--- src/rtl/sp1_arb4_rr_pkg.sv ---
// Shared definitions for the 4-way round-robin arbiter slice.
// Contents: arbiter state encoding and requester count.
// Imported by sp1_arb4_rr and sp1_arb4_rr_pick4.
package sp1_arb4_rr_pkg;

   localparam int SP1_ARB_N = 4;

   typedef enum logic {
      SP1_ARB_IDLE = 1'b0,
      SP1_ARB_BUSY = 1'b1
   } arb_state_t;

endpackage

--- src/rtl/sp1_arb4_rr_pick4.sv ---
// Round-robin winner search over 4 requesters: rotate, priority-encode, rotate back.
// Ports: req/mask (4b) and ptr (2b) in; pick (one-hot), pick_enc (index), any out.
// Purely combinational; masked-out requesters are never picked.
module sp1_arb4_rr_pick4
   import sp1_arb4_rr_pkg::*;
(
   input  logic [SP1_ARB_N-1:0] req,
   input  logic [1:0]           ptr,
   input  logic [SP1_ARB_N-1:0] mask,
   output logic [SP1_ARB_N-1:0] pick,
   output logic [1:0]           pick_enc,
   output logic                 any
);

   logic [SP1_ARB_N-1:0]   req_m;
   logic [2*SP1_ARB_N-1:0] req_dbl;
   logic [SP1_ARB_N-1:0]   rot;
   logic [1:0]             off;

   assign req_m   = req & ~mask;
   assign req_dbl = {req_m, req_m};
   // rot[k] is requester (ptr+k) mod 4, so rot[0] has highest priority
   assign rot     = req_dbl[ptr +: SP1_ARB_N];
   assign any     = |req_m;

   always_comb begin
      off = 2'd0;
      if (rot[0])      off = 2'd0;
      else if (rot[1]) off = 2'd1;
      else if (rot[2]) off = 2'd2;
      else if (rot[3]) off = 2'd3;
   end

   always_comb begin
      pick_enc = 2'd0;
      pick     = '0;
      if (any) begin
         pick_enc = ptr + off;
         pick     = SP1_ARB_N'(1) << pick_enc;
      end
   end

endmodule

--- src/rtl/sp1_arb4_rr.sv ---
// 4-requester round-robin arbiter with registered one-hot grant (gnt), index (gnt_enc), valid.
// Ports: clk, rst (sync, active high), req[3:0] in; gnt[3:0], gnt_enc[1:0], gnt_vld out.
// Grant is registered one edge after req; define SP1_ARB_LOCK_EN to lock bursts up to HOLD_MAX.
module sp1_arb4_rr
   import sp1_arb4_rr_pkg::*;
#(
   parameter int HOLD_MAX = 16,
   parameter int CW       = 8
)
(
   input  logic                 clk,
   input  logic                 rst,
   input  logic [SP1_ARB_N-1:0] req,
   output logic [SP1_ARB_N-1:0] gnt,
   output logic [1:0]           gnt_enc,
   output logic                 gnt_vld
);

   arb_state_t           state;
   logic [1:0]           ptr;
   logic [SP1_ARB_N-1:0] mask;
   logic [SP1_ARB_N-1:0] pick;
   logic [1:0]           pick_enc;
   logic                 pick_any;
   logic                 release_now;

   // While busy the current holder is excluded so a competing request wins first
   assign mask = (state == SP1_ARB_BUSY) ? gnt : '0;

   sp1_arb4_rr_pick4 u_pick (
      .req      (req),
      .ptr      (ptr),
      .mask     (mask),
      .pick     (pick),
      .pick_enc (pick_enc),
      .any      (pick_any)
   );

`ifdef SP1_ARB_LOCK_EN
   logic [CW-1:0] hold_cnt;
   logic          hold_full;

   assign hold_full   = (hold_cnt == CW'(HOLD_MAX));
   assign release_now = ~req[gnt_enc] | hold_full;
`else
   // Without locking the hold limit has no effect; every busy cycle re-arbitrates
   localparam int unused_cfg = HOLD_MAX + CW;
   assign release_now = 1'b1;
`endif

   always_ff @(posedge clk) begin
      if (rst) begin
         state   <= SP1_ARB_IDLE;
         ptr     <= '0;
         gnt     <= '0;
         gnt_enc <= '0;
         gnt_vld <= 1'b0;
`ifdef SP1_ARB_LOCK_EN
         hold_cnt <= '0;
`endif
      end else begin
         unique case (state)
            SP1_ARB_IDLE: begin
               if (pick_any) begin
                  state   <= SP1_ARB_BUSY;
                  gnt     <= pick;
                  gnt_enc <= pick_enc;
                  gnt_vld <= 1'b1;
                  ptr     <= pick_enc + 2'd1;
`ifdef SP1_ARB_LOCK_EN
                  hold_cnt <= CW'(1);
`endif
               end
            end
            SP1_ARB_BUSY: begin
               if (release_now) begin
                  if (pick_any) begin
                     gnt     <= pick;
                     gnt_enc <= pick_enc;
                     ptr     <= pick_enc + 2'd1;
`ifdef SP1_ARB_LOCK_EN
                     hold_cnt <= CW'(1);
`endif
                  end else if (req[gnt_enc]) begin
                     // Sole requester re-granted; ptr already points past it
`ifdef SP1_ARB_LOCK_EN
                     hold_cnt <= CW'(1);
`endif
                  end else begin
                     state   <= SP1_ARB_IDLE;
                     gnt     <= '0;
                     gnt_enc <= '0;
                     gnt_vld <= 1'b0;
                  end
               end
`ifdef SP1_ARB_LOCK_EN
               else if (!hold_full) begin
                  hold_cnt <= hold_cnt + CW'(1);
               end
`endif
            end
         endcase
      end
   end

endmodule

--- config.mk ---
export PLATFORM = asap7
export DESIGN_NAME = sp1_arb4_rr
export DESIGN_NICKNAME = d
export VERILOG_FILES = /design/src/rtl/sp1_arb4_rr_pkg.sv /design/src/rtl/sp1_arb4_rr_pick4.sv /design/src/rtl/sp1_arb4_rr.sv
export SDC_FILE = /design/constraint.sdc
export NUM_CORES = 1
export LEC_CHECK = 0
export BUFFER_PORTS_ARGS = -buffer_cell BUFx2_ASAP7_75t_R
export CAP_MARGIN = 20
export CORE_UTILIZATION = 55
export CORNER = BC
export DETAILED_ROUTE_END_ITERATION = 12
export PLACE_DENSITY_LB_ADDON = 0.05
export SETUP_SLACK_MARGIN = 2.0
export SLEW_MARGIN = 20
export SYNTH_ARGS = -nofsm -noshare
export SYNTH_HDL_FRONTEND = slang
export SYNTH_HIERARCHICAL = 1
export SYNTH_MINIMUM_KEEP_SIZE = 0
export SYNTH_SLANG_ARGS = --single-unit
--- constraint.sdc ---
# times in ps, capacitances in fF
create_clock -name clk -period 550 [get_ports clk]
set_input_delay 55 -clock clk [delete_from_list [all_inputs] [get_ports clk]]
set_output_delay 55 -clock clk [all_outputs]
set_load 1 [all_outputs]
After elaboration in Yosys (flattened, before gate mapping)
Index checks and enable logic that the tools add are counted.

cells by class
  muxes and demuxes = 25
  $lt $le $gt $ge = 1
  bitwise operators = 3
  shift operators = 2
  equality and inequality tests = 4
  add/sub/neg operators = 2
  reductions and logical operators = 3

operators by type and width
  cell                                                count
  2-to-1 mux 2 bit                                    9
  2-to-1 mux 4 bit                                    4
  case mux 4 bit (2 select lines)                     1
  indexed part select 8 x 3 -> 4 bit                  1
  2-to-1 mux 1 bit                                    7
  != test 2 bit, second input constant                3
  AND 4 bit                                           1
  inverter 4 bit                                      1
  case mux 1 bit (2 select lines)                     2
  case mux 2 bit (2 select lines)                     1
  OR reduction 4 bit                                  1
  left shift 1 x 2 -> 4 bit, first input constant     1
  < comparator 2 x 3 -> 1 bit, second input constant  1
  != test 3 bit, second input constant                1
  AND reduction 3 bit                                 1
  adder 2 x 1 -> 2 bit, second input constant         1
  adder 2 bit                                         1
  binary-select mux 1 bit (select 2 bit)              1
  AND reduction 2 bit                                 1
  inverter 1 bit                                      1

word-level totals
  logic and storage cells = 45
  flip-flop bits (word level) = 10
  output and inout port bits = 7
  bits of input ports = 6

Logic depth before layout (Yosys ltp)
Gate-level depths: netlist (run 1).

  depth in word-level cells = 12
  gate-level depth with buffers = 9
  gate-level depth less buffers = 8

By module
The synthesis (run 1) kept the hierarchy.

by module, submodules not included
  module             times used  seq. area each (sq um)  cells an instance  area each (sq um)
  sp1_arb4_rr        1           2.916                   66                 8.063
  sp1_arb4_rr_pick4  1           0.000                   43                 4.053

Least setup slack after synthesis (run 1)
OpenSTA, ideal clock, no wires.

  path kind = register to register
  start point = register state
  end point = register ptr[0]
  setup time = 15.2 ps
  period minus slack after synthesis = 205.8 ps
  stages on the path, launching flop included = 10
  path buffers = 3
  arrival time = 190.7 ps
  slack = 344.2 ps
  data required time = 534.8 ps
  cell sequence = DFFHQNx1 > BUFx3 > NOR2x1 > INVx1 > AO22x1 > OR2x2 > BUFx2 > BUFx3 > NAND2x1 > OA211x2

on the way
  elaborated cells on any way between the ends = 13
  those cells by class = add/sub (2); shift (1); mux (7); bitwise (2); reduce/logical (1)

RTL lines
  item                      line                                  source
  start: declaration        sp1_arb4_rr.sv:19                     arb_state_t state;
  start signal: assignment  sp1_arb4_rr.sv:53                     state <= SP1_ARB_IDLE;
  start signal: assignment  sp1_arb4_rr.sv:65                     state <= SP1_ARB_BUSY;
  start signal: assignment  sp1_arb4_rr.sv:90                     state <= SP1_ARB_IDLE;
  2-to-1 mux 4 bit (*)      sp1_arb4_rr.sv:28                     assign mask = (state == SP1_ARB_BUSY) ? gnt : '0;
  net mask[0]               sp1_arb4_rr.sv:21                     logic [SP1_ARB_N-1:0] mask;
  inverter 4 bit (*)        sp1_arb4_rr_pick4.sv:20               assign req_m = req & ~mask;
  AND 4 bit (*)             sp1_arb4_rr_pick4.sv:20
  OR reduction 4 bit (*)    sp1_arb4_rr_pick4.sv:24               assign any = |req_m;
  net pick_any              sp1_arb4_rr.sv:24                     logic pick_any;
  2-to-1 mux 2 bit          sp1_arb4_rr_pick4.sv:37               if (any) begin
  adder 2 x 1 -> 2 bit      sp1_arb4_rr.sv:69, sp1_arb4_rr.sv:80
  2-to-1 mux 2 bit          sp1_arb4_rr.sv:64, sp1_arb4_rr.sv:77
  end signal: assignment    sp1_arb4_rr.sv:69                     ptr <= pick_enc + 2'd1;
  end signal: assignment    sp1_arb4_rr.sv:80                     ptr <= pick_enc + 2'd1;
  end: declaration          sp1_arb4_rr.sv:20                     logic [1:0] ptr;

Mark *: on every way through the listed nets, which the timed path passes. The rest lies on a longest branch. The select of a mux whose other input is x is not followed.
A chain may end at the register's enable or synchronous reset.

Final worst setup path (run 1)
  start point = register state
  end point = register ptr[1]

on the way
  cells in the longest elaborated chain, start to end = 12
  elaborated cells on any way between the ends = 13
  those cells by class = add/sub (2); shift (1); mux (7); bitwise (2); reduce/logical (1)

ends and longest elaborated chain
  item                                line                                  source
  2-to-1 mux 4 bit (*)                sp1_arb4_rr.sv:28
  net mask[2]                         sp1_arb4_rr.sv:21
  inverter 4 bit (*)                  sp1_arb4_rr_pick4.sv:20
  AND 4 bit (*)                       sp1_arb4_rr_pick4.sv:20
  indexed part select 8 x 3 -> 4 bit  sp1_arb4_rr_pick4.sv:23               assign rot = req_dbl[ptr +: SP1_ARB_N];
  2-to-1 mux 2 bit                    sp1_arb4_rr_pick4.sv:31               else if (rot[3]) off = 2'd3;
  2-to-1 mux 2 bit                    sp1_arb4_rr_pick4.sv:30               else if (rot[2]) off = 2'd2;
  2-to-1 mux 2 bit                    sp1_arb4_rr_pick4.sv:29               else if (rot[1]) off = 2'd1;
  2-to-1 mux 2 bit                    sp1_arb4_rr_pick4.sv:28               if (rot[0]) off = 2'd0;
  adder 2 bit                         sp1_arb4_rr_pick4.sv:38               pick_enc = ptr + off;
  2-to-1 mux 2 bit (*)                sp1_arb4_rr_pick4.sv:37
  net pick_enc[0]                     sp1_arb4_rr.sv:23                     logic [1:0] pick_enc;
  adder 2 x 1 -> 2 bit (*)            sp1_arb4_rr.sv:69, sp1_arb4_rr.sv:80
  2-to-1 mux 2 bit (*)                sp1_arb4_rr.sv:64, sp1_arb4_rr.sv:77

Marked as above.

==> results.md, run 1 <==
Detailed routing:
- After detailed routing, the number of remaining DRC violations is 0.
- The detailed-routing iteration count for the pre-antenna-repair pass is 4.
- The detailed router put a total of 91 µm of wire on M2.
- The first routing iteration left 72 violations.
- Wire segments on M4 add up to 16 µm in the final route.
- The number of nets with antenna violations after detailed routing is 0.
- Dividing the detail-routed wire length by the instance count gives 1.44 µm.
- The highest metal layer carrying signal wires in the routed design is M5.
- The post-detailed-routing wire length is 219 µm.
- Using the TritonRoute via totals, the vias-per-cell ratio works out to 6.35.
- The detailed-route via count is 965.
- The routed design uses 106 µm of M3 wire.

Critical path:
- On the critical path, the stage with the largest delay is an instance of DFFHQNx1_ASAP7_75t_R.
- STA puts the critical path data required time at 580 ps.
- Traced cell by cell, the critical path runs through NOR2x1 > INVx1 > NAND2x1 > OR3x1 > OA211x2 > XNOR2x2 > NAND2x1 > OA211x2.
- Of all nets on the critical path, the largest fanout is 9.
- The startpoint-to-endpoint class of the critical path is flop to flop.
- For flop-to-flop paths, the worst setup slack is 329 ps.
- STA classifies the critical path endpoint as a flop.
- The data arrival time at the worst-slack endpoint is 251 ps.
- STA classifies the critical path startpoint as a flop.
- In this design, the stage delay of the slowest critical-path cell is 64 ps.
- The logic depth of the worst register-to-register path is 8.

Global routing:
- The number of global-route vias before repair is 860.
- Entering global routing, the biggest net connects 19 pins.
- Summed over all layers, the global routing overflow is 0.
- The aggregate global-route resource usage is 6.29%.
- The global-route wire length before repair is 357 µm.

Floorplan:
- From left edge to right edge, the die measures 6.69 µm.
- The floorplan has 17 rows.
- The die covers 44.8 µm².
- For this configuration, the core starts out at a cell density of 56.8%.
- The number of primary I/O pins is 13.
- The core region is 21.3 µm².
- The floorplan step set the die height to 6.69 µm.

Power and ir drop:
- The power density relative to cell area is 8210 nW/µm².
- The worst-case IR drop observed on VDD is 1.91 mV.
- The analysis attributes to cell leakage a power of 7.50 nW.

Logic synthesis:
- The cell taking the most area after synthesis is DFFHQNx1_ASAP7_75t_R.
- In the post-synthesis netlist, the cell with the most instances is NAND2x1_ASAP7_75t_R.
- Of the post-synthesis cell area, the dominant cell type holds 24.1%.
- The top flip-flop cell by instance count after synthesis is DFFHQNx1_ASAP7_75t_R.
- The number of warnings printed during yosys synthesis is 33.
- The commonest cells after synthesis are NAND2x1_ASAP7_75t_R (16), INVx1_ASAP7_75t_R (15), DFFHQNx1_ASAP7_75t_R (10), AO21x1_ASAP7_75t_R (8), OR3x1_ASAP7_75t_R (8).
- The sequential-to-total area share from yosys stat is 24.1%.
- Synthesis instantiated 23 different standard cells from the library.
- The synthesized area per cell is 0.111 µm².
- After synthesis the cells add up to 12.1 µm².
- The synthesized netlist cell count is 109.
- The post-synth net total is 115.
- The synthesized design contains 10 register bits.
- Ranked by total cell area, the synthesized netlist is headed by DFFHQNx1_ASAP7_75t_R (24%), NAND2x1_ASAP7_75t_R (12%), OAI22x1_ASAP7_75t_R (7.2%), AO21x1_ASAP7_75t_R (5.8%), OR3x1_ASAP7_75t_R (5.8%).
- In the synthesized netlist the async set-or-reset flop fraction comes to 0%.

Clock tree:
- Clock latency on the worst-skew pair, taken at its later pin, is 30 ps.
- The clock passes through at most 2 buffers.
- The H-tree depth is 1.
- The number of gates given a new drive strength after cts is 0.
- The clock net in this run drives a total of 10 sinks.
- After clock tree synthesis, the flow added hold-fix buffers numbering 0.
- The CTS tree is done.
- The number of setup buffers added after CTS is 0.
- Buffers inserted during clock tree synthesis total 3.
- After clock tree synthesis, the clock-pin slew on the worst setup and hold paths is 16 ps.
- CTS placed an instance of BUFx2_ASAP7_75t_R at the clock tree root.

STA:
- In this run the tightest slew margin relative to its limit is 78.5%.
- The share of the cycle needed by the critical path after routing is 40.2%.
- The clock tree skew after final layout is 1.82 ps.
- The measured slew at the worst slew-check pin is 68.9 ps.
- The time the final worst path needs with I/O delays and setup is 221 ps.
- The final count of pins violating max slew is 0.
- The setup violation total in the final timing report is 0.
- The maximum achievable frequency is 4520 MHz.
- The worst hold-check slack is 48.3 ps.
- Setup repair after global routing left no endpoint under its margin.
- The setup total negative slack is 0 ps.
- The number of hold violations in the final report is 0.

Min path:
- The worst hold path belongs to the class input pin to flop.
- The worst hold path depth is 2.

Cells and area:
- In the final layout, the share of cells above drive strength 1 is 28.8%.
- The final layout contains 125 nets.
- The area growth from synthesis to layout is 11.9%.
- The number of fill cells in the layout is 138.
- The repair_antennas step left the layout with diodes totalling 0.

Place:
- The wire-length estimate of the detail-placed layout is 166 µm.
- The number of input and output port buffers inserted is 12.
- The congestion estimate from routability-driven global placement came to 0.492.

Job:
- The max capacitance violation total is 0.

Run status:
- The flow ran to the end, and the final reports show no timing, DRC or antenna violations.
## flip-flops by register name (all words and copies together), names as in the netlist
name	cells
state	1
gnt	4
ptr	2
gnt_enc	2
gnt_vld	1
## worst paths after layout
check                            start      to
worst min-delay path               rst  gnt[1]
worst max register to register   state  ptr[1]
worst max-delay path             state  ptr[1]
worst min register to register  gnt[2]  gnt[2]
## stage by stage
step	setup WS (ps)	utilization (%)	instance area, µm²	instances	power [mW]
after detailed placement	323	62.0	13.2	148	0.0895
after floorplan	344	-	12.1	109	0.0876
after global placement	327	62.0	13.2	148	0.0894
after global routing	324	63.6	13.6	152	0.114
after CTS	330	63.6	13.6	152	0.111
final	329	63.6	13.6	152	0.111
## kinds of logic (layout without fill, tap and decap cells)
family / count (synthesis) / in the layout / synth area share (%)
AO/OA/AOI/OAI: 34 / 34 / 32.9
XOR/XNOR: 1 / 1 / 1.32
buffers and inverters: 25 / 34 / 13.5
flip-flops: 10 / 10 / 24.1
AND/OR/NAND/NOR: 39 / 39 / 28.3
## critical path, delay by kind of cell (launching register included)
| family | cells | cell delay (ps) |
|---|---|---|
| AND/OR/NAND/NOR | 4 | 64 |
| AO/OA/AOI/OAI | 2 | 56 |
| buffers and inverters | 1 | 14 |
| XOR/XNOR | 1 | 22 |
| flip-flops | 1 | 64 |
## cells in the final DEF (no fill, tap or decap)
cell	Yosys	final
OR3x2_ASAP7_75t_R	1	1
AO32x1_ASAP7_75t_R	2	2
NAND2x1_ASAP7_75t_R	16	16
OR2x2_ASAP7_75t_R	2	2
NOR2x1_ASAP7_75t_R	7	7
AO21x1_ASAP7_75t_R	8	8
OAI22x1_ASAP7_75t_R	6	6
OA22x2_ASAP7_75t_R	1	1
XNOR2x2_ASAP7_75t_R	1	1
INVx5_ASAP7_75t_R	1	1
BUFx4f_ASAP7_75t_R	0	1
AOI21x1_ASAP7_75t_R	5	5
OA211x2_ASAP7_75t_R	5	5
OA21x2_ASAP7_75t_R	2	2
AO22x1_ASAP7_75t_R	5	5
DFFHQNx1_ASAP7_75t_R	10	10
AND3x1_ASAP7_75t_R	2	2
BUFx2_ASAP7_75t_R	2	15
OR3x1_ASAP7_75t_R	8	8
INVx1_ASAP7_75t_R	15	15
INVx2_ASAP7_75t_R	2	2
AND2x2_ASAP7_75t_R	3	3
## routing by layer
metal	vias to the layer above	track usage, %
M7	-	0
M4	11	2.53
M6	0	0
M5	0	1.89
M3	53	12.5
M2	516	13.7
M1	385	-
## layout make-up
class / count / area [µm²] / area share (%)
inverters: 18 / 0.875 / 6.45
well taps: 34 / 0.991 / 7.31
clock buffers: 4 / 0.335 / 2.47
repair buffers: 12 / 0.875 / 6.45
multi-input cells: 74 / 7.57 / 55.8
flip-flops and latches: 10 / 2.92 / 21.5
## report_power, final
part	total (mW)	internal, mW	switching, mW
registers	0.0382	0.0339	0.00426
logic	0.0510	0.0230	0.0281
clock network	0.0222	0.0117	0.0105
total	0.111	0.0686	0.0428
No activity file was read; power rests on OpenSTA's default activity.
==> run 2, diff against run 1 <==
- clock period: 550 -> 210 ps (I/O delays scaled with it)
==> results.md, run 2 (synthesized netlist as in run 1, its figures left out) <==
Run status:
- The run finished with clean final reports.

Power and ir drop:
- The worst supply voltage drop on vdd is 5.17 mV.
- Power comes to 0.285 mW.
- For this design the static power due to leakage is 7.78 nW.
- For this design the ratio of total power to cell area is 20600 nW/µm².

Critical path:
- In this run the worst path has a maximum fanout of 5.
- The logic depth of the worst register-to-register path is 8.
- The largest stage delay on the critical path is 51 ps.
- The origin of the worst setup path is state.
- On the critical path, the stage with the largest delay is an instance of DFFHQNx1_ASAP7_75t_R.
- For flop-to-flop paths, the worst setup slack is 8 ps.
- The worst setup path is launched from a flop.
- The beginning of the worst register-to-register path is state.
- The data arrival time at the worst-slack endpoint is 230 ps.
- The endpoint of the worst-slack reg-to-reg timing path is ptr[1].
- Following the worst setup path forward leads to its endpoint at ptr[1].
- The critical path data required time is 238 ps.
- The critical path goes through NOR2x1 > INVx1 > AND2x2 > OR3x1 > OA211x2 > XNOR2x2 > NAND2x1 > OA211x2.
- The startpoint-to-endpoint class of the critical path is flop to flop.
- The cell repeated most along the worst path is OA211x2_ASAP7_75t_R.
- The endpoint type of the worst setup path is a flop.

Cells and area:
- The share of the core filled with cells in the final layout is 65.1%.
- The leading cell type in the layout, fill and taps excluded is NAND2x1_ASAP7_75t_R.
- In the final design database the tool counted 130 nets.
- Summing all flip-flop and latch instances after layout gives 2.92 µm².
- In the final layout, the share of cells above drive strength 1 is 31.1%.
- Counting the fill cells in the layout gives 135.
- Counting flops per register, the top entry is gnt.
- Leaving out fill and tap cells, the most frequent cells in the layout are NAND2x1_ASAP7_75t_R (16), INVx1_ASAP7_75t_R (15), BUFx2_ASAP7_75t_R (15).
- The multi-input combinational cells in the finished layout cover a total of 7.57 µm².
- From synthesis to final layout, the design area changed by 14.6%.
- 0 antenna diodes ended up in the layout.
- The non-filler instance count after layout is 156.
- The register with the most flip-flops in the layout has 4 of them.
- The largest registers in the layout are gnt x4, gnt_enc x2, ptr x2.
- The final non-filler cell area is 13.9 µm².

STA:
- The number of hold violations in the final report is 0.
- The setup total negative slack is 0 ps.
- Setup violations remaining at the end of the flow were counted as 0.
- The time the final worst path needs with I/O delays and setup is 202 ps.
- The worst hold-check slack is 16.7 ps.
- The final count of pins violating max slew came to 0.
- The clock tree skew after final layout is 1.61 ps.
- For the pin with the worst max-slew slack, the measured transition is 60.6 ps.
- The worst pin sits at a relative slew slack of 81.1%.
- The maximum achievable frequency is 4940 MHz.
- Setup repair after global routing left no endpoint under its margin.
- After layout, the worst path uses 96.4% of the clock period.
- The final setup slack of the worst path is 7.56 ps.

Detailed routing:
- The routed design has 222 µm of wire.
- The number of nets with antenna violations after detailed routing is 0.
- In the routed layout, each cell is associated on average with a via count of 6.35.
- The first detailed-routing pass ran for 2 iterations.
- The count of routing violations after the opening detailed-route iteration is 43.
- Dividing the detail-routed wire length by the instance count gives 1.42 µm.
- The detailed-route via count is 991.
- In the routed design, unresolved DRC markers number 0.

Clock tree:
- In this run the post-CTS setup repair buffer count came out at 0.
- TritonCTS created 3 clock buffers.
- Clock-pin slew was measured on the worst setup and hold paths at 13 ps.
- TritonCTS built the clock tree.
- The cell at the root of the clock tree is BUFx2_ASAP7_75t_R.
- The number of gates given a new drive strength after cts is 0.
- In this run the deepest clock path goes through 2 buffers.
- The later-pin clock latency in the skew report is 29 ps.
- For this design, the CTS-stage hold fixing added 0 buffers.
- For this design, the sink count on the clock tree is 10.
- The H-tree depth is 1.

Place:
- The pre-CTS worst setup slack is 2.56 ps.
- The routability congestion estimate is 0.496.
- Once placement finished, the instance area stood at 13.7 µm².
- The HPWL after detailed placement is 176 µm.
- Port buffering added 12 buffers.
- Once placement completed, the tool counted placed cells totaling 153.

Floorplan:
- The number of primary I/O pins is 13.
- The floorplan step set the die width to 6.69 µm.
- The initial core utilization is 56.8%.
- In this run the standard cell core region covers 21.3 µm².
- The die covers 44.8 µm².
- The height of the die is 6.69 µm.
- The number of placement rows is 17.

Global routing:
- The global-route wire length before repair is 369 µm.
- The aggregate global-route resource usage is 6.66%.
- The number of global-route vias before repair is 896.
- Entering global routing, the biggest net connects 19 pins.
- The total grt overflow is 0.

Min path:
- The kind of path behind the tightest hold check is input pin to flop.
- The worst hold path begins at rst.

Job:
- The max capacitance violation total is 0.
==> run 2: critical path, delay by kind of cell (launching register included) <==
| family | cells | cell delay, ps |
|---|---|---|
| AO/OA/AOI/OAI | 2 | 56 |
| XOR/XNOR | 1 | 22 |
| buffers and inverters | 1 | 14 |
| flip-flops | 1 | 51 |
| AND/OR/NAND/NOR | 4 | 58 |
==> run 2: area by class of cell <==
class	count	area share (%)
Tap cell	34	7.14
Clock buffer	3	1.58
Inverter	18	6.30
Sequential cell	10	21.0
Multi-Input combinational cell	74	54.5
Timing Repair Buffer	17	9.45
==> run 2: worst min-delay path by stage <==
stage | cells past startpoint | to | slack [ps]
final | 2 | gnt[3] | 17
after global routing | 2 | gnt_enc[1] | 16
after CTS | 2 | gnt_enc[1] | 16
after detailed placement | 2 | gnt[2] | 47
after global placement | 2 | gnt[3] | 47
after floorplan | 2 | gnt[2] | 29
==> run 2: routing by layer <==
metal,GRT usage [%],vias up,wire (µm)
M3,12.6,55,104
M6,0,0,0
M1,-,394,-
M5,2.29,0,6
M4,2.72,11,18
M7,0,-,0
M2,15.0,531,92
==> run 2: report_power, final <==
group | switching (mW) | internal, mW
registers | 0.00975 | 0.0890
clock network | 0.0235 | 0.0193
logic | 0.0763 | 0.0676
total | 0.110 | 0.176
==> run 3, diff against run 2 <==
- CORE_UTILIZATION: 55 -> 34
==> results.md, run 3 (synthesized netlist as in run 1, its figures left out) <==
Run status:
- The run finished with clean final reports.

Critical path:
- The cell repeated most along the worst path is OA211x2_ASAP7_75t_R.
- The endpoint type of the worst setup path is a flop.
- Along the worst path, the maximum fanout reaches 5.
- In this design, the stage delay of the slowest critical-path cell is 52 ps.
- The signal on the critical path passes through NOR2x1 > INVx1 > AND2x2 > OR3x1 > OA211x2 > XNOR2x2 > NAND2x1 > OA211x2.
- The internal reg-to-reg setup slack is 8 ps.
- The buffer and inverter count on the worst path is 1.
- The cell with the largest stage delay on the worst path is DFFHQNx1_ASAP7_75t_R.
- The startpoint-to-endpoint class of the critical path is flop to flop.
- The worst setup path is launched from a flop.
- The beginning of the worst register-to-register path is state.
- Measured in cells, the most critical reg-to-reg path has a length of 8.
- The critical path data required time is 238 ps.
- The data arrival time at the worst-slack endpoint is 230 ps.
- The worst register-to-register path ends at ptr[1].
- The top cell family by delay on the critical path is simple AND/OR/NAND/NOR gates.

Detailed routing:
- The M3 wire length is 111 µm.
- After detailed routing, the average wire length per cell comes to 1.45 µm.
- The detailed-routing wirelength on M2 is 106 µm.
- Using the TritonRoute via totals, the vias-per-cell ratio works out to 5.90.
- The post-detailed-routing wire length is 239 µm.
- The detailed-routing iteration count for the pre-antenna-repair pass is 2.
- The detailed-route via count is 974.
- For this run, design rule violations remaining after detail routing come to 0.
- The total M4 wirelength after detailed routing is 14 µm.
- The count of routing violations after the opening detailed-route iteration is 17.
- The count of nets left with antenna violations once routing finished came out at 0.

Global routing:
- The global-route wire length before repair is 380 µm.
- Entering global routing, the biggest net connects 19 pins.
- The aggregate global-route resource usage is 4.96%.
- The total grt overflow is 0.
- The number of global-route vias before repair came to 859.

STA:
- Setup repair after global routing left no endpoint under its margin.
- The number of hold violations in the final report is 0.
- At the pin with the least slew margin, the transition time is 57.4 ps.
- The worst path needs 202 ps of the cycle, external delays included.
- Headroom to the max-slew limit came out at 82.1%.
- The clock arrives with 1.34 ps of skew.
- In the finished design, the share of the clock period the worst path needs comes to 96.3%.
- Timing would allow up to 4940 MHz.
- The setup violation total in the final timing report is 0.
- The final count of pins violating max slew is 0.
- In the final timing run, aggregate negative setup slack is 0 ps.

Floorplan:
- The number of placement rows is 21.
- For this configuration, the core starts out at a cell density of 36.0%.
- Measured along the y axis, the die boundary spans 7.97 µm.
- The number of primary I/O pins is 13.
- In this run the horizontal extent of the chip is 7.97 µm.
- The floorplan step defined a die boundary enclosing 63.5 µm².
- The area of the core is 33.7 µm².

Clock tree:
- The later pin in the worst-skew pair is clocked with a latency of 29 ps.
- The number of buffers added by the clock tree synthesis step is 3.
- In this run the number of H-tree levels came out at 1.
- The CTS tree is done.
- The clock slew at the register clock pins of the worst setup and hold paths is 14 ps.
- The number of gates given a new drive strength after cts is 0.
- The hold buffer count at cts is 0.
- Counting every sink on the clock net gives 10.
- The number of setup buffers added after CTS is 0.
- The longest clock path from root to sink contains 2 buffers.
- The cell at the root of the clock tree is BUFx2_ASAP7_75t_R.

Cells and area:
- The area growth from synthesis to layout is 17.7%.
- The most flop-heavy register is gnt.
- The library cell used most frequently in the layout, excluding fill and tap cells, is NAND2x1_ASAP7_75t_R.
- The antenna cell count is 0.
- The register with the most flip-flops in the layout has 4 of them.
- The layout has 198 filler cells.
- The final net count is 131.
- In the layout the commonest cells are NAND2x1_ASAP7_75t_R (16), INVx1_ASAP7_75t_R (15), BUFx2_ASAP7_75t_R (15).
- Cells with a size suffix above 1 make up 31.7% of the layout.
- The largest registers in the layout are gnt x4, gnt_enc x2, ptr x2.

Place:
- The routability congestion estimate is 0.467.
- Input and output buffers added on the ports amount to 12.
- The HPWL after detailed placement is 195 µm.

Job:
- The max capacitance violation total is 0.

Power and ir drop:
- The worst supply voltage drop on vdd is 2.53 mV.
- The leakage power of the design is 7.91 nW.
- The power density relative to cell area is 20200 nW/µm².
- The design draws 0.289 mW.

Min path:
- The startpoint of the most critical hold path is rst.
- The worst hold path belongs to the class input pin to flop.
- The worst hold path depth is 2.
- The path with the worst hold slack has its endpoint at gnt[3].
-- run 3: changes by cell type in the layout (fill, tap and decap cells not counted) --
cell	previous run	this run
BUFx6f_ASAP7_75t_R	0	1
-- run 3: where the power goes --
group | internal (mW) | switching (mW) | leakage, nW | total [mW]
sequential | 0.0889 | 0.00977 | 1.60 | 0.0987
clock | 0.0193 | 0.0241 | 0.130 | 0.0434
combinational | 0.0694 | 0.0772 | 6.18 | 0.147
-- run 3: worst max-delay path by stage --
stage | from | endpoint | slack [ps] | cells after the start
after global placement | state | ptr[1] | 4 | 8
after floorplan | state | ptr[0] | 4 | 9
after detailed placement | state | ptr[1] | 2 | 8
after CTS | state | ptr[1] | 7 | 8
after global routing | state | ptr[1] | 3 | 8
final | state | ptr[1] | 8 | 8
-- run 3: metrics by stage --
step | instance area (µm²) | setup slack (ps) | util [%] | instances | hold WS (ps)
after floorplan | 12.1 | 4.15 | - | 109 | 28.5
after global placement | 14.0 | 4.38 | 41.7 | 162 | 46.7
after detailed placement | 14.0 | 2.15 | 41.7 | 162 | 46.9
after CTS | 14.3 | 7.18 | 42.3 | 165 | 14.5
after global routing | 14.3 | 3.39 | 42.3 | 165 | 16.4
final | 14.3 | 7.71 | 42.3 | 165 | 15.0
-- run 3: cell type report --
type,count,area (µm²),share of cell area [%]
multi-input cells,74,7.57,53.1
flip-flops and latches,10,2.92,20.4
repair buffers,18,1.46,10.2
well taps,42,1.22,8.59
inverters,18,0.875,6.13
clock buffers,3,0.219,1.53
-- run 3: metal layers --
layer	vias to the layer above	GRT usage, %	part of all wire (%)
M1	396	-	-
M2	533	11.2	44
M3	37	9.45	46
M4	8	1.91	5.9
M5	0	1.80	2.9
M6	0	0	0
M7	-	0	0
